$ cat config.mk
export PLATFORM = asap7
export DESIGN_NAME = rst_req_ctrl
export DESIGN_NICKNAME = d
export VERILOG_FILES = /design/src/rtl/rst_req_ctrl_pkg.sv /design/src/rtl/rst_btn_debounce.sv /design/src/rtl/rst_req_ctrl.sv
export SDC_FILE = /design/constraint.sdc
export NUM_CORES = 1
export LEC_CHECK = 0
export BUFFER_PORTS_ARGS = -buffer_cell BUFx4_ASAP7_75t_R
export CORE_MARGIN = 1.2
export CORE_UTILIZATION = 50
export CORNER = TC
export CTS_CLUSTER_DIAMETER = 8
export DETAILED_ROUTE_END_ITERATION = 8
export HOLD_SLACK_MARGIN = 3.0
export PLACE_DENSITY = 0.72
export RECOVER_POWER = 100
export SLEW_MARGIN = 20
export SYNTH_ARGS = -nofsm -noshare
export SYNTH_HDL_FRONTEND = slang
export SYNTH_HIERARCHICAL = 1
export SYNTH_MINIMUM_KEEP_SIZE = 0
export SYNTH_SLANG_ARGS = --single-unit
$ cat constraint.sdc
# times in ps, capacitances in fF
create_clock -name clk -period 350 [get_ports clk]
set_input_delay 105 -clock clk [delete_from_list [all_inputs] [get_ports clk]]
set_output_delay 105 -clock clk [all_outputs]
set_load 5 [all_outputs]
$ cat src/rtl/rst_req_ctrl_pkg.sv
// Shared definitions for the reset-request controller: FSM state encoding
// and the bit positions of the sticky reset-cause register.
package rst_req_ctrl_pkg;

   typedef enum logic [1:0] {
      ST_IDLE   = 2'd0,
      ST_ASSERT = 2'd1,
      ST_HOLD   = 2'd2
   } rst_state_e;

   localparam int CAUSE_W   = 3;
   localparam int CAUSE_BTN = 0;
   localparam int CAUSE_SW  = 1;
   localparam int CAUSE_WDT = 2;

endpackage

$ cat src/rtl/rst_btn_debounce.sv
// Push-button conditioning: 2-flop synchronizer followed by a stability
// counter. btn_ok only follows the synchronized level once it has held
// still for DEBOUNCE_CYCLES consecutive cycles.
module rst_btn_debounce #(
   parameter int DEBOUNCE_CYCLES = 16
) (
   input  logic clk,
   input  logic rst_l,
   input  logic btn_raw,
   output logic btn_ok
);

   localparam int            CW       = $clog2(DEBOUNCE_CYCLES + 1);
   localparam logic [CW-1:0] CNT_LAST = CW'(DEBOUNCE_CYCLES - 1);

   logic          sync_q1;
   logic          sync_q2;
   logic          sync_prev;
   logic [CW-1:0] stable_cnt;

   // Bring the raw button into the clock domain.
   always_ff @(posedge clk or negedge rst_l) begin
      if (!rst_l) begin
         sync_q1 <= 1'b0;
         sync_q2 <= 1'b0;
      end else begin
         sync_q1 <= btn_raw;
         sync_q2 <= sync_q1;
      end
   end

   // Restart the count on any change; accept the level once it stayed put.
   always_ff @(posedge clk or negedge rst_l) begin
      if (!rst_l) begin
         sync_prev  <= 1'b0;
         stable_cnt <= '0;
         btn_ok     <= 1'b0;
      end else begin
         sync_prev <= sync_q2;
         if (sync_q2 != sync_prev)
            stable_cnt <= '0;
         else if (stable_cnt == CNT_LAST)
            btn_ok <= sync_q2;
         else
            stable_cnt <= stable_cnt + 1'b1;
      end
   end

endmodule

$ cat src/rtl/rst_req_ctrl.sv
// Reset-request controller: merges button, software and watchdog reset
// sources into one stretched, registered reset request and records which
// sources fired in a sticky cause register.
module rst_req_ctrl
   import rst_req_ctrl_pkg::*;
#(
   parameter int DEBOUNCE_CYCLES = 16,
   parameter int STRETCH_CYCLES  = 64,
   parameter int WDT_WIDTH       = 32
) (
   input  logic                 clk,
   input  logic                 rst_l,
   input  logic                 btn_rst_in,
   input  logic                 sw_rst_req,
   input  logic                 wdt_en,
   input  logic                 wdt_kick,
   input  logic [WDT_WIDTH-1:0] wdt_load,
   input  logic                 cause_clr,
   output logic                 rst_req,
   output logic                 rst_busy,
   output logic [CAUSE_W-1:0]   rst_cause,
   output logic [WDT_WIDTH-1:0] wdt_count
);

   localparam int            SW           = (STRETCH_CYCLES > 1) ? $clog2(STRETCH_CYCLES) : 1;
   localparam logic [SW-1:0] STRETCH_LOAD = SW'(STRETCH_CYCLES - 1);

   rst_state_e           state;
   rst_state_e           state_nxt;
   logic [SW-1:0]        stretch_cnt;
   logic                 btn_ok;
   logic                 btn_ok_d;
   logic                 wdt_en_d;
   logic                 wdt_reload;
   logic                 wdt_zero;
   logic                 assert_done;
   logic [CAUSE_W-1:0]   evt_vec;

   rst_btn_debounce #(
      .DEBOUNCE_CYCLES (DEBOUNCE_CYCLES)
   ) u_btn (
      .clk     (clk),
      .rst_l   (rst_l),
      .btn_raw (btn_rst_in),
      .btn_ok  (btn_ok)
   );

   // An enable rising edge counts as a load, so the first cycle after reset
   // with wdt_en already high loads the counter instead of firing.
   assign wdt_reload  = wdt_en & (~wdt_en_d | wdt_kick);
   assign wdt_zero    = (wdt_count == '0);
   assign assert_done = (state == ST_ASSERT) && (stretch_cnt == '0);

   // Per-source events of this cycle, one bit per cause.
   always_comb begin
      evt_vec            = '0;
      evt_vec[CAUSE_BTN] = btn_ok & ~btn_ok_d;
      evt_vec[CAUSE_SW]  = sw_rst_req;
      evt_vec[CAUSE_WDT] = wdt_en & wdt_zero & ~wdt_reload;
   end

   // Next state. The stretch leaves ASSERT straight to IDLE when the button
   // is already released, so the request is exactly STRETCH_CYCLES wide;
   // HOLD only covers a button still being held.
   always_comb begin
      state_nxt = state;
      case (state)
         ST_IDLE:   if (|evt_vec)         state_nxt = ST_ASSERT;
         ST_ASSERT: if (stretch_cnt == '0) state_nxt = btn_ok ? ST_HOLD : ST_IDLE;
         ST_HOLD:   if (!btn_ok)          state_nxt = ST_IDLE;
         default:                         state_nxt = ST_IDLE;
      endcase
   end

   // FSM, stretch counter and registered request/busy outputs.
   always_ff @(posedge clk or negedge rst_l) begin
      if (!rst_l) begin
         state       <= ST_IDLE;
         stretch_cnt <= '0;
         rst_req     <= 1'b0;
         rst_busy    <= 1'b0;
      end else begin
         state <= state_nxt;
         if (state == ST_IDLE && state_nxt == ST_ASSERT)
            stretch_cnt <= STRETCH_LOAD;
         else if (state == ST_ASSERT && stretch_cnt != '0)
            stretch_cnt <= stretch_cnt - 1'b1;
         rst_req  <= (state_nxt != ST_IDLE);
         rst_busy <= (state_nxt != ST_IDLE);
      end
   end

   // Sticky causes; a coincident event wins over a clear.
   always_ff @(posedge clk or negedge rst_l) begin
      if (!rst_l)
         rst_cause <= '0;
      else
         rst_cause <= (cause_clr ? '0 : rst_cause) | evt_vec;
   end

   // Edge-detect history for the button and watchdog enable.
   always_ff @(posedge clk or negedge rst_l) begin
      if (!rst_l) begin
         btn_ok_d <= 1'b0;
         wdt_en_d <= 1'b0;
      end else begin
         btn_ok_d <= btn_ok;
         wdt_en_d <= wdt_en;
      end
   end

   // Watchdog counter: load on enable edge, kick or end of the stretch
   // (the point where the request moves past ASSERT), else count down.
   always_ff @(posedge clk or negedge rst_l) begin
      if (!rst_l)
         wdt_count <= '0;
      else if (wdt_reload || assert_done)
         wdt_count <= wdt_load;
      else if (wdt_en && !wdt_zero)
         wdt_count <= wdt_count - 1'b1;
   end

endmodule

$ cat asap7_excerpts/config.mk
# Excerpt of asap7/config.mk
# A value set with ?= is a default, which the design's own settings replace.
export DONT_USE_CELLS          = *x1p*_ASAP7* *xp*_ASAP7*
export DONT_USE_CELLS          += SDF* ICG*
export PLACE_DENSITY ?= 0.60
export MIN_ROUTING_LAYER       ?= M2
export MIN_CLK_ROUTING_LAYER   ?= M4
export MAX_ROUTING_LAYER       ?= M7
$ cat asap7_excerpts/tech.lef
# Excerpt of asap7/lef/asap7_tech_1x_201209.lef
LAYER M1
  TYPE ROUTING ;
  DIRECTION VERTICAL ;
  PITCH 0.036 ;
  WIDTH 0.018 ;
END M1
LAYER M2
  TYPE ROUTING ;
  DIRECTION HORIZONTAL ;
  WIDTH 0.018 ;
  PITCH 0.045 0.036 ;
END M2
LAYER M3
  TYPE ROUTING ;
  DIRECTION VERTICAL ;
  PITCH 0.036 ;
  WIDTH 0.018 ;
END M3
LAYER M4
  TYPE ROUTING ;
  DIRECTION HORIZONTAL ;
  PITCH 0.048 ;
  WIDTH 0.024 ;
END M4
LAYER M5
  TYPE ROUTING ;
  DIRECTION VERTICAL ;
  PITCH 0.048 ;
  WIDTH 0.024 ;
END M5
LAYER M6
  TYPE ROUTING ;
  DIRECTION HORIZONTAL ;
  PITCH 0.064 ;
  WIDTH 0.032 ;
END M6
LAYER M7
  TYPE ROUTING ;
  DIRECTION VERTICAL ;
  PITCH 0.064 ;
  WIDTH 0.032 ;
  TYPE ROUTING ;
  DIRECTION VERTICAL ;
END M7
# Excerpt of asap7/lef/asap7sc7p5t_28_R_1x_220121a.lef
SITE asap7sc7p5t
  CLASS CORE ;
  SIZE 0.054 BY 0.270 ;
END asap7sc7p5t
$ cat asap7_excerpts/setRC.tcl
# Excerpt of asap7/setRC.tcl
# Resistance in kohm and capacitance in fF, per um of wire. Final timing uses extracted values instead.
set_layer_rc -layer M2 -resistance 4.62311E-02 -capacitance 1.84542E-01
set_layer_rc -layer M3 -resistance 3.63251E-02 -capacitance 1.53955E-01
set_layer_rc -layer M4 -resistance 2.03083E-02 -capacitance 1.89434E-01
set_layer_rc -layer M5 -resistance 1.93005E-02 -capacitance 1.71593E-01
set_layer_rc -layer M6 -resistance 1.18619E-02 -capacitance 1.76146E-01
set_layer_rc -layer M7 -resistance 1.25311E-02 -capacitance 1.47030E-01
set_wire_rc -signal -resistance 3.23151E-02 -capacitance 1.73323E-01
set_wire_rc -clock -resistance 5.13971E-02 -capacitance 1.44549E-01
$ cat asap7_excerpts/cells.lib
/* Parts of the Liberty data used for synthesis and timing (excerpt, values as in the source).
   Cells: for some kinds of gate, the type with the most total area after synthesis of run 1. It
   also covers part of the worst setup path after synthesis of run 1. Some of that path's arcs have
   their delay table, with only the index points near the path's slews and loads. Further tables are
   examples, with their first few index points only. All files have the units and conditions of the
   first. Other cells, attributes and tables are omitted. */
/* asap7/lib/NLDM/asap7sc7p5t_AO_RVT_TT_nldm_211120.lib.gz */
library (asap7sc7p5t_AO_RVT_TT_nldm_211120) {
  delay_model : table_lookup;
  capacitive_load_unit (1,ff);
  leakage_power_unit : "1pW";
  time_unit : "1ps";
  voltage_unit : "1V";
  nom_temperature : 25;
  nom_voltage : 0.7;
  operating_conditions (PVT_0P7V_25C) {
    process : 1;
    temperature : 25;
    voltage : 0.7;
  }
  cell (AO21x1_ASAP7_75t_R) {
    area : 0.08748;
    leakage_power () {
      value : 121.333;
    }
    pin (Y) {
      direction : output;
      function : "(A1 * A2) + (B)";
    }
    pin (A1) {
      direction : input;
      capacitance : 0.556025;
    }
    pin (A2) {
      direction : input;
      capacitance : 0.57002;
    }
    pin (B) {
      direction : input;
      capacitance : 0.570737;
    }
  }
}
/* asap7/lib/NLDM/asap7sc7p5t_INVBUF_RVT_TT_nldm_220122.lib.gz */
library (asap7sc7p5t_INVBUF_RVT_TT_nldm_211120) {
  lu_table_template (delay_template_7x7_x1) {
    variable_1 : input_net_transition;
    variable_2 : total_output_net_capacitance;
  }
  power_lut_template (power_template_7x7_x1) {
    variable_1 : input_transition_time;
    variable_2 : total_output_net_capacitance;
  }
  cell (BUFx3_ASAP7_75t_R) {
    area : 0.08748;
    pin (Y) {
      direction : output;
      function : "A";
      timing () {
        related_pin : "A";
        timing_sense : positive_unate;
        timing_type : combinational;
        cell_rise (delay_template_7x7_x1) {
          index_1 ("5, 10, 20");
          index_2 ("2.88, 5.76, 11.52");
          values ( \
            "17.743, 21.9643, 29.8402", \
            "19.5031, 23.7218, 31.6066", \
            "22.7706, 26.961, 34.7612" \
          );
        }
      }
    }
    pin (A) {
      direction : input;
      capacitance : 0.62959;
    }
  }
  cell (BUFx4f_ASAP7_75t_R) {
    area : 0.11664;
    pin (Y) {
      direction : output;
      function : "A";
      timing () {
        related_pin : "A";
        timing_sense : positive_unate;
        timing_type : combinational;
        cell_rise (delay_template_7x7_x1) {
          index_1 ("10, 20");
          index_2 ("5.76, 11.52");
          values ( \
            "21.4667, 27.5154", \
            "24.7324, 30.7449" \
          );
        }
      }
    }
    pin (A) {
      direction : input;
      capacitance : 1.00419;
    }
  }
  cell (INVx1_ASAP7_75t_R) {
    area : 0.04374;
    leakage_power () {
      value : 51.1588;
    }
    pin (Y) {
      direction : output;
      function : "!A";
      internal_power () {
        related_pin : "A";
        rise_power (power_template_7x7_x1) {
          index_1 ("5, 10");
          index_2 ("0.72, 1.44");
          values ( \
            "0.121576, 0.124757", \
            "0.116237, 0.119238" \
          );
        }
      }
    }
    pin (A) {
      direction : input;
      capacitance : 0.619928;
    }
  }
}
/* asap7/lib/NLDM/asap7sc7p5t_OA_RVT_TT_nldm_211120.lib.gz */
library (asap7sc7p5t_OA_RVT_TT_nldm_211120) {
  lu_table_template (delay_template_7x7_x1) {
    variable_1 : input_net_transition;
    variable_2 : total_output_net_capacitance;
  }
  cell (OA211x2_ASAP7_75t_R) {
    area : 0.11664;
    pin (Y) {
      direction : output;
      function : "(A1 * B * C) + (A2 * B * C)";
      timing () {
        related_pin : "A2";
        timing_sense : positive_unate;
        timing_type : combinational;
        cell_rise (delay_template_7x7_x1) {
          index_1 ("5, 10, 20");
          index_2 ("1.44, 2.88, 5.76");
          values ( \
            "25.6202, 29.7488, 36.6536", \
            "26.9436, 31.0814, 37.9788", \
            "29.9906, 34.1595, 41.0495" \
          );
        }
      }
    }
    pin (A1) {
      direction : input;
      capacitance : 0.488092;
    }
    pin (A2) {
      direction : input;
      capacitance : 0.516908;
    }
    pin (B) {
      direction : input;
      capacitance : 0.393812;
    }
    pin (C) {
      direction : input;
      capacitance : 0.404454;
    }
  }
}
/* asap7/lib/NLDM/asap7sc7p5t_SEQ_RVT_TT_nldm_220123.lib */
library (asap7sc7p5t_SEQ_RVT_TT_nldm_220123) {
  lu_table_template (delay_template_7x7) {
    variable_1 : input_net_transition;
    variable_2 : total_output_net_capacitance;
  }
  power_lut_template (passive_power_template_7x1) {
    variable_1 : input_transition_time;
  }
  cell (DFFASRHQNx1_ASAP7_75t_R) {
    area : 0.37908;
    leakage_power () {
      value : 288.555;
    }
    pin (QN) {
      direction : output;
      function : "IQN";
      timing () {
        related_pin : "CLK";
        timing_sense : non_unate;
        timing_type : rising_edge;
        cell_rise (delay_template_7x7) {
          index_1 ("5, 10");
          index_2 ("1.44, 2.88, 5.76");
          values ( \
            "56.4726, 65.0016, 79.1087", \
            "58.1956, 66.7304, 80.8384" \
          );
        }
      }
    }
    pin (CLK) {
      direction : input;
      capacitance : 0.462899;
      internal_power () {
        when : "(!D * !RESETN * !SETN * !QN)";
        rise_power (passive_power_template_7x1) {
          index_1 ("5, 10");
          values ( \
            "0.267014, 0.264108" \
          );
        }
      }
    }
    pin (D) {
      direction : input;
      capacitance : 0.561679;
    }
    pin (RESETN) {
      direction : input;
      capacitance : 0.73979;
    }
    pin (SETN) {
      direction : input;
      capacitance : 1.07945;
    }
    ff (IQN,IQNN) {
      clear : "!SETN";
      clocked_on : "CLK";
      next_state : "!D";
      preset : "!RESETN";
    }
  }
}
/* asap7/lib/NLDM/asap7sc7p5t_SIMPLE_RVT_TT_nldm_211120.lib.gz */
library (asap7sc7p5t_SIMPLE_RVT_TT_nldm_211120) {
  lu_table_template (delay_template_7x7_x1) {
    variable_1 : input_net_transition;
    variable_2 : total_output_net_capacitance;
  }
  cell (AND3x1_ASAP7_75t_R) {
    area : 0.08748;
    pin (Y) {
      direction : output;
      function : "(A * B * C)";
      timing () {
        related_pin : "A";
        timing_sense : positive_unate;
        timing_type : combinational;
        cell_rise (delay_template_7x7_x1) {
          index_1 ("40, 80, 160");
          index_2 ("0.72, 1.44, 2.88");
          values ( \
            "30.938, 34.7693, 41.3084", \
            "37.527, 41.366, 47.9587", \
            "46.8281, 50.8046, 57.4809" \
          );
        }
      }
    }
    pin (A) {
      direction : input;
      capacitance : 0.589755;
    }
    pin (B) {
      direction : input;
      capacitance : 0.553015;
    }
    pin (C) {
      direction : input;
      capacitance : 0.55229;
    }
  }
  cell (AND4x2_ASAP7_75t_R) {
    area : 0.11664;
    pin (Y) {
      direction : output;
      function : "(A * B * C * D)";
      timing () {
        related_pin : "B";
        timing_sense : positive_unate;
        timing_type : combinational;
        cell_rise (delay_template_7x7_x1) {
          index_1 ("10, 20");
          index_2 ("2.88, 5.76");
          values ( \
            "40.0818, 47.7807", \
            "42.3004, 49.9744" \
          );
        }
      }
    }
    pin (A) {
      direction : input;
      capacitance : 0.594102;
    }
    pin (B) {
      direction : input;
      capacitance : 0.551155;
    }
    pin (C) {
      direction : input;
      capacitance : 0.548683;
    }
    pin (D) {
      direction : input;
      capacitance : 0.565816;
    }
  }
  cell (OR2x2_ASAP7_75t_R) {
    area : 0.08748;
    pin (Y) {
      direction : output;
      function : "(A) + (B)";
      timing () {
        related_pin : "A";
        timing_sense : positive_unate;
        timing_type : combinational;
        cell_rise (delay_template_7x7_x1) {
          index_1 ("5, 10, 20");
          index_2 ("1.44, 2.88");
          values ( \
            "18.6901, 22.0981", \
            "20.4722, 23.8963", \
            "23.8738, 27.2537" \
          );
        }
      }
    }
    pin (A) {
      direction : input;
      capacitance : 0.506717;
    }
    pin (B) {
      direction : input;
      capacitance : 0.520764;
    }
  }
}
The excerpt's cells in the synthesized netlist of run 1
cells by type
  library cell      number  area of all instances (um^2)
  DFFASRHQNx1       55      20.849
  INVx1             52      2.274
  AO21x1            23      2.012
  OA211x2           17      1.983
  AND3x1            21      1.837
  OR2x2             9       0.787
  BUFx3             7       0.612
  AND4x2            2       0.233
  BUFx4f            1       0.117
  other types (29)  159     18.837
  total             346     49.543

Cell delays on the worst setup path before layout of run 1
Ideal clock, no wire load.

launch
  path type = register to register
  launch clock arrival = 0.0 ps

arc by arc
  library cell  arc        edge in and out  slew at the input (ps)  fanout  load capacitance (fF)  arc delay (ps)
  DFFASRHQNx1   CLK to QN  rise to rise     0.0                     5       3.38                   65.7
  AND3x1        A to Y     rise to rise     43.5                    1       1.00                   33.0
  BUFx4f        A to Y     rise to rise     16.0                    10      7.23                   25.0
  AND4x2        B to Y     rise to rise     19.9                    4       3.12                   42.9
  AND5x1        E to Y     rise to rise     24.7                    2       1.08                   44.7
  OA211x2       A2 to Y    rise to rise     19.9                    1       0.63                   27.6
  BUFx3         A to Y     rise to rise     11.3                    8       4.18                   21.8
  OR2x2         A to Y     rise to rise     16.5                    1       0.56                   20.6

at the end point
  arrival = 281.4 ps
  required time = 331.1 ps
  path slack = 49.7 ps

==> summary.txt, run 1 <==
Critical path destination: wdt_count[18]
Maxcap violations: 0
Final setup skew: 7.31 ps
NetSw: 0.191 mW
Synth cell count leaders: DFFASRHQNx1 (55), INVx1 (52), AO21x1 (23)
Num CTS Buffers: 5
Status: finished clean
Pin count of the biggest net entering global routing: 56
Final WL: 1050 um
Net Sw Frac: 0.384
Post-route setup slack: 11.0 ps
Leakage: 43.0 nW
Post-cts resize count: 0
Synth top area share: 0.421
R2R depth: 6
Layout Nets: 518
DP Worst Slack: 22.2 ps
Core Area: 96.1 um^2
Pin slew with the least headroom to its limit: 252 ps
# hold bufs at CTS: 0
HP Class: flop to flop
CP Max Fanout: 36
Crit path time final: 339 ps
Share of post-route cells with drive strength above 1: 0.374
Drt first-iter violations: 155
CTS clk-pin slew, worst paths: 50 ps
Rel. slew slack: 0.213
Routed wire per std cell: 1.91 um
Ant. Diodes: 0
Worst EP arrival: 380 ps
Synthesized area: 49.5 um^2
First-pass GRT wire length: 1720 um
Setup_tns: 0 ps
Clock root buffer: BUFx2
Vias in the first global route: 3624
Hold_ws: 40.1 ps
RR Startpoint: stretch_cnt[0]
Main synth FF type: DFFASRHQNx1
Clk sinks: 55
Syn Inst Count: 346
Clock power frac: 0.154
Seq/Total Area, Yosys: 0.421
Crit. Startpoint: stretch_cnt[0]
Total design power: 0.498 mW
Top cells by area, synth: DFFASRHQNx1 (42%), INVx1 (4.6%), AO21x1 (4.1%)
Setup crit start kind: flop
Htree depth: 2
Final hold vios: 0
F_max: 2950 MHz
Synth Area per Inst: 0.143 um^2
Max VDD drop: 2.71 mV
Ys async rst share: 1.00
Final Cycle Share: 0.969
R2R Setup Slk: 11 ps
Finish-stage setup viols: 0
Synth warn: 33
Vias per cell: 6.97
CTS max path bufs: 2
Placed cell area: 61.5 um^2
Starting Density: 0.516
Post-DP HPWL: 803 um
# port buffers: 75
RR Endpoint: wdt_count[18]
Internal Power: 0.307 mW
DRC violations left: 0
Postcts setup bufs: 0
Global route overflow: 0
Top-count cell post-synth: DFFASRHQNx1
Die H: 12.4 um
Total track usage: 0.0859
Dominant cell type by area after synthesis: DFFASRHQNx1
Pwr Density: 8060 mW/mm^2
DRT antenna net count: 0
Critical path data required time: 391 ps
Final design utilization: 0.644
Via Count: 3843
Combinational group share of total power: 0.415
RePlAce Congestion: 0.559
CTS tree: built
Post-synthesis cell type count: 38
Die width: 12.4 um
Area grow syn2layout: 24.8%
Sequential Power Share: 0.432
Die area: 153 um^2
Final Cell Area: 61.8 um^2
Crit Path Class: flop to flop
Critical Path Sink Type: flop
Final slew viol count: 0
Fillers: 556
Unrepaired setup endpoints after global routing: no
Pre-antenna DRT Iters: 4
Clock Latency Late Sink: 60 ps
FF+latch count, synth: 55
Final std cells w/o fill: 551
Dpl cells: 544
I/O Pins: 76
FP Rows: 36
## logic make-up after synthesis
family | Yosys count | share of synthesized area
xor+xnor | 8 | 0.0259
other cells | 2 | 0.00177
compound gates | 80 | 0.207
simple gates | 129 | 0.262
buf+inv | 72 | 0.0824
flops | 55 | 0.421
## worst max-delay path, cell delays in order (launching register included)
cell,delay (ps)
DFFASRHQNx1,82
AND5x2,49
AND4x1,46
NOR2x2,19
BUFx6f,30
NAND2x1,48
AO32x1,33
## power groups by stage
stage	clock network [mW]	registers [mW]	logic [mW]
2_1_floorplan	0	0.219	0.148
3_3_place_gp	0	0.220	0.207
3_5_place_dp	0	0.221	0.208
4_1_cts	0.0769	0.215	0.209
5_1_grt	0.0820	0.218	0.215
6_report	0.0767	0.215	0.207
## placed cells by master, fill, tap and decap left out, types with 9 or more instances in the layout
| cell | n |
|---|---|
| BUFx4 | 74 |
| TIEHIx1 | 55 |
| DFFASRHQNx1 | 55 |
| AND4x1 | 14 |
| AND3x1 | 21 |
| AO21x1 | 23 |
| OR3x1 | 11 |
| OR4x1 | 10 |
| NAND2x1 | 14 |
| INVx1 | 53 |
| OR2x2 | 9 |
| AND2x2 | 22 |
| BUFx2 | 16 |
| OA211x2 | 17 |
## cell type report
type,count,area (um^2),share of cell area
clock buffers,5,0.365,0.00589
multi-input cells,217,24.5,0.396
tie cells,55,2.41,0.0389
well taps,72,2.10,0.0339
flip-flops and latches,55,20.8,0.337
inverters,53,2.32,0.0375
repair buffers,92,9.14,0.148
clock inverters,2,0.160,0.00259
## metal layers
metal	part of all wire	global-route usage	wire length, um	vias to the layer above
M1	-	-	-	1436
M2	0.40	0.213	419	2116
M3	0.46	0.160	484	243
M4	0.093	0.0229	98	48
M5	0.047	0.0272	50	0
M6	0	0	0	0
M7	0	0	0	-
## registers in the layout, summed over array words and instances, names as in the netlist
| register | flops |
|---|---|
| btn_ok_d | 1 |
| rst_busy | 1 |
| rst_cause | 3 |
| state | 2 |
| stretch_cnt | 6 |
| u_btn/btn_ok | 1 |
| u_btn/stable_cnt | 5 |
| u_btn/sync_prev | 1 |
| u_btn/sync_q1 | 1 |
| u_btn/sync_q2 | 1 |
| wdt_count | 32 |
| wdt_en_d | 1 |
## how the worst min path moves through the flow
stage,start,to,slack (ps),cells after the start
floorplan,u_btn/sync_q1,u_btn/sync_q2,47,1
global placement,u_btn/sync_q1,u_btn/sync_q2,48,1
finish,u_btn/sync_q1,u_btn/sync_q2,40,1
global route,btn_rst_in,u_btn/sync_q1,40,1
CTS,u_btn/sync_q1,u_btn/sync_q2,41,1
detailed placement,u_btn/sync_q1,u_btn/sync_q2,48,1
No activity file was read; power rests on OpenSTA's default activity.
==> run 2, diff against run 1 <==
--- a/config.mk
+++ b/config.mk
@@ -6,6 +6,7 @@
 export NUM_CORES = 1
 export LEC_CHECK = 0
 export BUFFER_PORTS_ARGS = -buffer_cell BUFx4_ASAP7_75t_R
+export CAP_MARGIN = 20
 export CORE_MARGIN = 1.2
 export CORE_UTILIZATION = 50
 export CORNER = TC
==> constraint.sdc (replaced) <==
# times in ps, capacitances in fF
create_clock -name clk -period 320 [get_ports clk]
set_input_delay 96 -clock clk [delete_from_list [all_inputs] [get_ports clk]]
set_output_delay 96 -clock clk [all_outputs]
set_load 5 [all_outputs]
==> run 2 against run 1 <==
Net effect: routed wire length increased by 2.2%; maximum frequency up 8.6%; register-to-register slack worse by 3 ps; total power up 15%; sequential cell count did not move; sequential share of layout area shrank 0.84 points; highest routed layer unchanged.
==> summary.txt, run 2 (synthesis results as in run 1) <==
Drt first-iter violations: 95 (-39%)
Vias per cell: 6.88 (-1.3%)
Maxcap violations: 0 (unchanged)
Final WL: 1080 um (+2.2%)
Biggest regs: wdt_count x32, stretch_cnt x6, u_btn/stable_cnt x5
Die width: 12.4 um (unchanged)
CTS tree: built
Clock Latency Late Sink: 61 ps (about the same)
Fillers: 525 (-5.6%)
Leakage: 45.3 nW (+5.3%)
Via Count: 3896 (+1.4%)
Crit path time final: 312 ps (-26.9 ps)
R2R depth: 5 (-1)
NetSw: 0.217 mW (+14%)
Crit Path Class: flop to flop
RePlAce Congestion: 0.577 (+3.3%)
Area of the multi-input gates: 24.7 um^2 (+0.71%)
HP Class: input pin to flop
Clock power frac: 0.158 (+0.004)
Final slew viol count: 0 (unchanged)
Post-route setup slack: 7.86 ps (-3.15 ps)
Clk sinks: 55 (unchanged)
Sequential Power Share: 0.402 (-0.030)
Most frequent cells in the layout: BUFx4 (74), DFFASRHQNx1 (55), TIEHIx1 (55)
R2R Setup Slk: 8 ps (-3 ps)
Num CTS Buffers: 5 (unchanged)
Hold endpoint: u_btn/sync_q1
RR Endpoint: wdt_count[8]
Pre-antenna DRT Iters: 4 (unchanged)
Routed wire per std cell: 1.90 um (-0.52%)
Clock root buffer: BUFx2
Pin count of the biggest net entering global routing: 56 (unchanged)
Post-DP HPWL: 828 um (+3.2%)
Share of post-route cells with drive strength above 1: 0.399 (+0.0251)
Ant. Diodes: 0 (unchanged)
# port buffers: 75 (unchanged)
WHS Path Cells: 1 (unchanged)
Rel. slew slack: 0.245 (+0.0314)
DRC violations left: 0 (unchanged)
DP Worst Slack: 12.3 ps (-9.85 ps)
Internal Power: 0.355 mW (+16%)
Min-delay src: btn_rst_in
CP Max Fanout: 20 (-44%)
Combinational group share of total power: 0.440 (+0.025)
Critical path data required time: 368 ps (-23 ps)
Htree depth: 2 (unchanged)
Crit. Startpoint: wdt_count[3]
CTS max path bufs: 2 (unchanged)
Vias in the first global route: 3693 (+1.9%)
Total track usage: 0.0876 (+0.00169)
Global route overflow: 0 (unchanged)
FP Rows: 36 (unchanged)
CTS clk-pin slew, worst paths: 51 ps (about the same)
Layout Nets: 532 (+2.7%)
First-pass GRT wire length: 1750 um (+1.9%)
I/O Pins: 76 (unchanged)
Register Area: 20.8 um^2 (unchanged)
Final setup skew: 7.82 ps (+0.515 ps)
Pin slew with the least headroom to its limit: 242 ps (-10.1 ps)
# hold bufs at CTS: 0 (unchanged)
Core Area: 96.1 um^2 (unchanged)
Area grow syn2layout: 28.0%
F_max: 3200 MHz (+8.6%)
Worst EP arrival: 360 ps (-20 ps)
RR Startpoint: wdt_count[3]
DRT antenna net count: 0 (unchanged)
Pwr Density: 9020 mW/mm^2 (+12%)
Final Cycle Share: 0.975 (+0.00689)
Commonest non-fill, non-tap cell in the layout: BUFx4
Setup crit start kind: flop
Max FFs per register: 32 (unchanged)
Die H: 12.4 um (unchanged)
Die area: 153 um^2 (unchanged)
Starting Density: 0.516 (unchanged)
Net Sw Frac: 0.380 (-0.00405)
Final hold vios: 0 (unchanged)
Reg with most FFs: wdt_count
Max VDD drop: 3.04 mV (+12%)
Finish-stage setup viols: 0 (unchanged)
Total design power: 0.572 mW (+15%)
Critical Path Sink Type: flop
Setup_tns: 0 ps (unchanged)
Status: finished clean
Unrepaired setup endpoints after global routing: no
run 2: changes by cell type in the layout (fill, tap and decap cells not counted):
cell     previous run  this run
INVx3               1         0
NAND2x1            14        13
INVx6               0         1
OR2x6               0         1
BUFx2              16        17
OR2x2               9         8
AND4x2              1         3
BUFx6f              3         4
BUFx3               4        17
AND4x1             14        12
NAND2x2             0         1
run 2: final cells by class:
class | instances | area share
timing repair buffer | 106 | 0.164
tie | 55 | 0.0379
inverter | 53 | 0.0366
clock buffer | 6 | 0.00690
multi-input combinational | 217 | 0.389
tap | 72 | 0.0331
clock inverter | 2 | 0.00322
sequential | 55 | 0.329
run 2: how the worst max path moves through the flow:
stage	to	depth (start not counted)
3_3_place_gp	wdt_count[23]	7
3_5_place_dp	wdt_count[23]	7
6_report	wdt_count[8]	5
2_1_floorplan	state[0]	7
5_1_grt	wdt_count[0]	3
4_1_cts	wdt_count[3]	6
run 2: per-stage QoR:
step	area, um^2	hold slack (ps)	util	std cells
finish	63.4	35.2	0.660	566
global route	63.4	27.5	0.660	566
CTS	63.3	32.7	0.659	564
detailed placement	62.6	50.5	0.652	556
global placement	62.6	50.4	0.652	556
floorplan	51.9	46.6	-	399
run 2: power by group through the flow:
stage          Sequential [mW]  Clock (mW)  Combinational (mW)
6_report                 0.230      0.0904               0.252
3_3_place_gp             0.235           0               0.244
3_5_place_dp             0.236           0               0.246
4_1_cts                  0.230      0.0921               0.247
2_1_floorplan            0.239           0               0.162
5_1_grt                  0.232      0.0986               0.262
run 2: critical path, stage by stage (launching register included):
cell         delay, ps
DFFASRHQNx1         77
AND5x2              54
AND4x2              46
AO31x2              54
OA21x2              38
AO221x1             26
run 2: routing by layer:
metal,wire (um),track usage,part of all wire
M2,405,0.208,0.38
M3,510,0.171,0.47
M4,117,0.0245,0.11
M5,43,0.0255,0.040
M6,0,0,0
M7,0,0,0
run 2: repair_timing:
action | 4_1_cts | 5_1_grt
setup buffers | 0 | 2
endpoints found under the setup margin | 0 | 10
gates resized for setup | 0 | 3
==> run 3, diff against run 2 <==
--- a/config.mk
+++ b/config.mk
@@ -10,9 +10,11 @@
 export CORE_MARGIN = 1.2
 export CORE_UTILIZATION = 50
 export CORNER = TC
+export CTS_BUF_LIST = BUFx2_ASAP7_75t_R
 export CTS_CLUSTER_DIAMETER = 8
 export DETAILED_ROUTE_END_ITERATION = 8
 export HOLD_SLACK_MARGIN = 3.0
+export MAX_ROUTING_LAYER = M5
 export PLACE_DENSITY = 0.72
 export RECOVER_POWER = 100
 export SLEW_MARGIN = 20
==> run 3 against run 2 <==
Net effect: worst hold slack worse by 2.4 ps; cell count is 0.53% higher; cell area grew 0.94%; setup slack worse by 1.2 ps; core utilization increased by 0.62 points; sequential share of layout area fell by 0.31 points; global-route usage grew 2.4 points; critical path type unchanged.
==> summary.txt, run 3 (synthesis results as in run 1) <==
Crit path time final: 313 ps (+1.24 ps)
CTS clk-pin slew, worst paths: 55 ps (+5 ps)
I/O Pins: 76 (unchanged)
Layout Nets: 535 (+0.56%)
Rel. slew slack: 0.207 (-0.0381)
Clock root buffer: BUFx2
Maxcap violations: 0 (unchanged)
Most frequent cells in the layout: BUFx4 (73), DFFASRHQNx1 (55), TIEHIx1 (55)
RR Startpoint: wdt_count[11]
Final WL: 1090 um (+1.5%)
Final setup skew: 9.23 ps (+1.41 ps)
Post-DP HPWL: 830 um (+0.16%)
Pwr Density: 9050 mW/mm^2 (+0.38%)
Combinational group share of total power: 0.441 (about the same)
Clk sinks: 55 (unchanged)
Pin count of the biggest net entering global routing: 56 (unchanged)
CTS tree: built
Die H: 12.4 um (unchanged)
Status: finished clean
RePlAce Congestion: 0.652 (+13%)
Dpl cells: 557 (+0.18%)
Num CTS Buffers: 5 (unchanged)
Final hold vios: 0 (unchanged)
F_max: 3190 MHz (-0.39%)
DRT antenna net count: 0 (unchanged)
Vias in the first global route: 3698 (+0.14%)
Vias per cell: 6.89 (+0.11%)
Pin slew with the least headroom to its limit: 254 ps (+12.2 ps)
Htree depth: 2 (unchanged)
NetSw: 0.222 mW (+2.2%)
Pre-antenna DRT Iters: 4 (unchanged)
Core Area: 96.1 um^2 (unchanged)
FP Rows: 36 (unchanged)
Hold_ws: 32.8 ps (-2.37 ps)
HP Class: input pin to flop
Sequential Power Share: 0.393 (-0.009)
# port buffers: 75 (unchanged)
Leakage: 46.1 nW (+1.7%)
WHS Path Cells: 1 (unchanged)
Final slew viol count: 0 (unchanged)
Crit Path Class: flop to flop
Worst EP arrival: 361 ps (about the same)
Max FFs per register: 32 (unchanged)
Final std cells w/o fill: 569 (+0.53%)
Clock Latency Late Sink: 63 ps (+2 ps)
Global route overflow: 0 (unchanged)
Net Sw Frac: 0.383 (+0.00326)
Reg with most FFs: wdt_count
Area grow syn2layout: 29.2%
RR Endpoint: stretch_cnt[2]
Die width: 12.4 um (unchanged)
Critical Path Sink Type: flop
Die area: 153 um^2 (unchanged)
Setup crit start kind: flop
Ant. Diodes: 0 (unchanged)
Max VDD drop: 3.02 mV (-0.56%)
First-pass GRT wire length: 1720 um (-1.5%)
Total track usage: 0.112 (+0.0242)
Routed wire per std cell: 1.92 um (+0.95%)
Min-delay src: btn_rst_in
Hold endpoint: u_btn/sync_q1
Unrepaired setup endpoints after global routing: no
Finish-stage setup viols: 0 (unchanged)
CTS max path bufs: 2 (unchanged)
R2R Setup Slk: 7 ps (about the same)
Drt first-iter violations: 83 (-13%)
Commonest non-fill, non-tap cell in the layout: BUFx4
Setup_tns: 0 ps (unchanged)
Internal Power: 0.357 mW (+0.79%)
Starting Density: 0.516 (unchanged)
Final design utilization: 0.667 (+0.00622)
CP Max Fanout: 8 (-60%)
Clock power frac: 0.166 (+0.008)
Critical path data required time: 367 ps (about the same)
DRC violations left: 0 (unchanged)
Final Cycle Share: 0.979 (+0.00386)
R2R depth: 5 (unchanged)
Share of post-route cells with drive strength above 1: 0.404 (+0.00564)
Via Count: 3921 (+0.64%)
Biggest regs: wdt_count x32, stretch_cnt x6, u_btn/stable_cnt x5
## run 3: cell types whose count changed in the layout (fill, tap and decap cells not counted), sizes merged
cell / delta
AO31: +1
INV: +1
BUF: +1
## run 3: how the worst max path moves through the flow
stage               depth (start not counted)             end           from
floorplan                                   7        state[0]   wdt_count[5]
global placement                            7   wdt_count[23]         wdt_en
detailed placement                          5   wdt_count[18]   wdt_count[8]
CTS                                         5   wdt_count[30]   wdt_count[8]
global route                                5  stretch_cnt[0]   wdt_count[1]
finish                                      5  stretch_cnt[2]  wdt_count[11]
## run 3: power by group through the flow
stage / clock network, mW / registers, mW / logic (mW)
after floorplan: 0 / 0.239 / 0.162
after global placement: 0 / 0.234 / 0.247
after detailed placement: 0 / 0.235 / 0.249
after CTS: 0.0976 / 0.229 / 0.250
after global routing: 0.103 / 0.230 / 0.266
final: 0.0960 / 0.228 / 0.255
## run 3: stage by stage
| stage | setup WS (ps) | power, mW | instance area, um^2 |
|---|---|---|---|
| after floorplan | 19.7 | 0.401 | 51.9 |
| after global placement | 14.4 | 0.482 | 62.7 |
| final | 6.62 | 0.579 | 64.0 |
| after CTS | 2.15 | 0.577 | 63.4 |
| after detailed placement | 9.21 | 0.485 | 62.7 |
| after global routing | 0.362 | 0.599 | 64.0 |
## run 3: area by class of cell
| cell class | instances | area, um^2 |
|---|---|---|
| Clock buffer | 5 | 0.365 |
| Clock inverter | 3 | 0.335 |
| Fill cell | 536 | 32.0 |
| Inverter | 53 | 2.32 |
| Multi-Input combinational cell | 218 | 24.9 |
| Sequential cell | 55 | 20.8 |
| Tap cell | 72 | 2.10 |
| Tie cell | 55 | 2.41 |
| Timing Repair Buffer | 108 | 10.7 |
## run 3: critical path, stage by stage, from the launching register on
cell and delay [ps]:
DFFASRHQNx1 76, AND4x2 53, AND4x2 50, AND5x1 49, OA211x2 42, OR2x2 26
## run 3: repair_timing
action	in CTS	in global routing
endpoints found under the setup margin	0	15
hold buffers	0	0
setup buffers	0	3
resized for setup	0	5
## run 3: routing by layer
metal  part of all wire  track usage  up-vias  wire length (um)
M5                0.041       0.0253        0                45
M1                    -            -     1474                 -
M3                 0.47        0.168      274               511
M4                 0.11       0.0198       50               116
M7                    0            -        -                 0
M6                    0            -        0                 0
M2                 0.38        0.207     2123               418
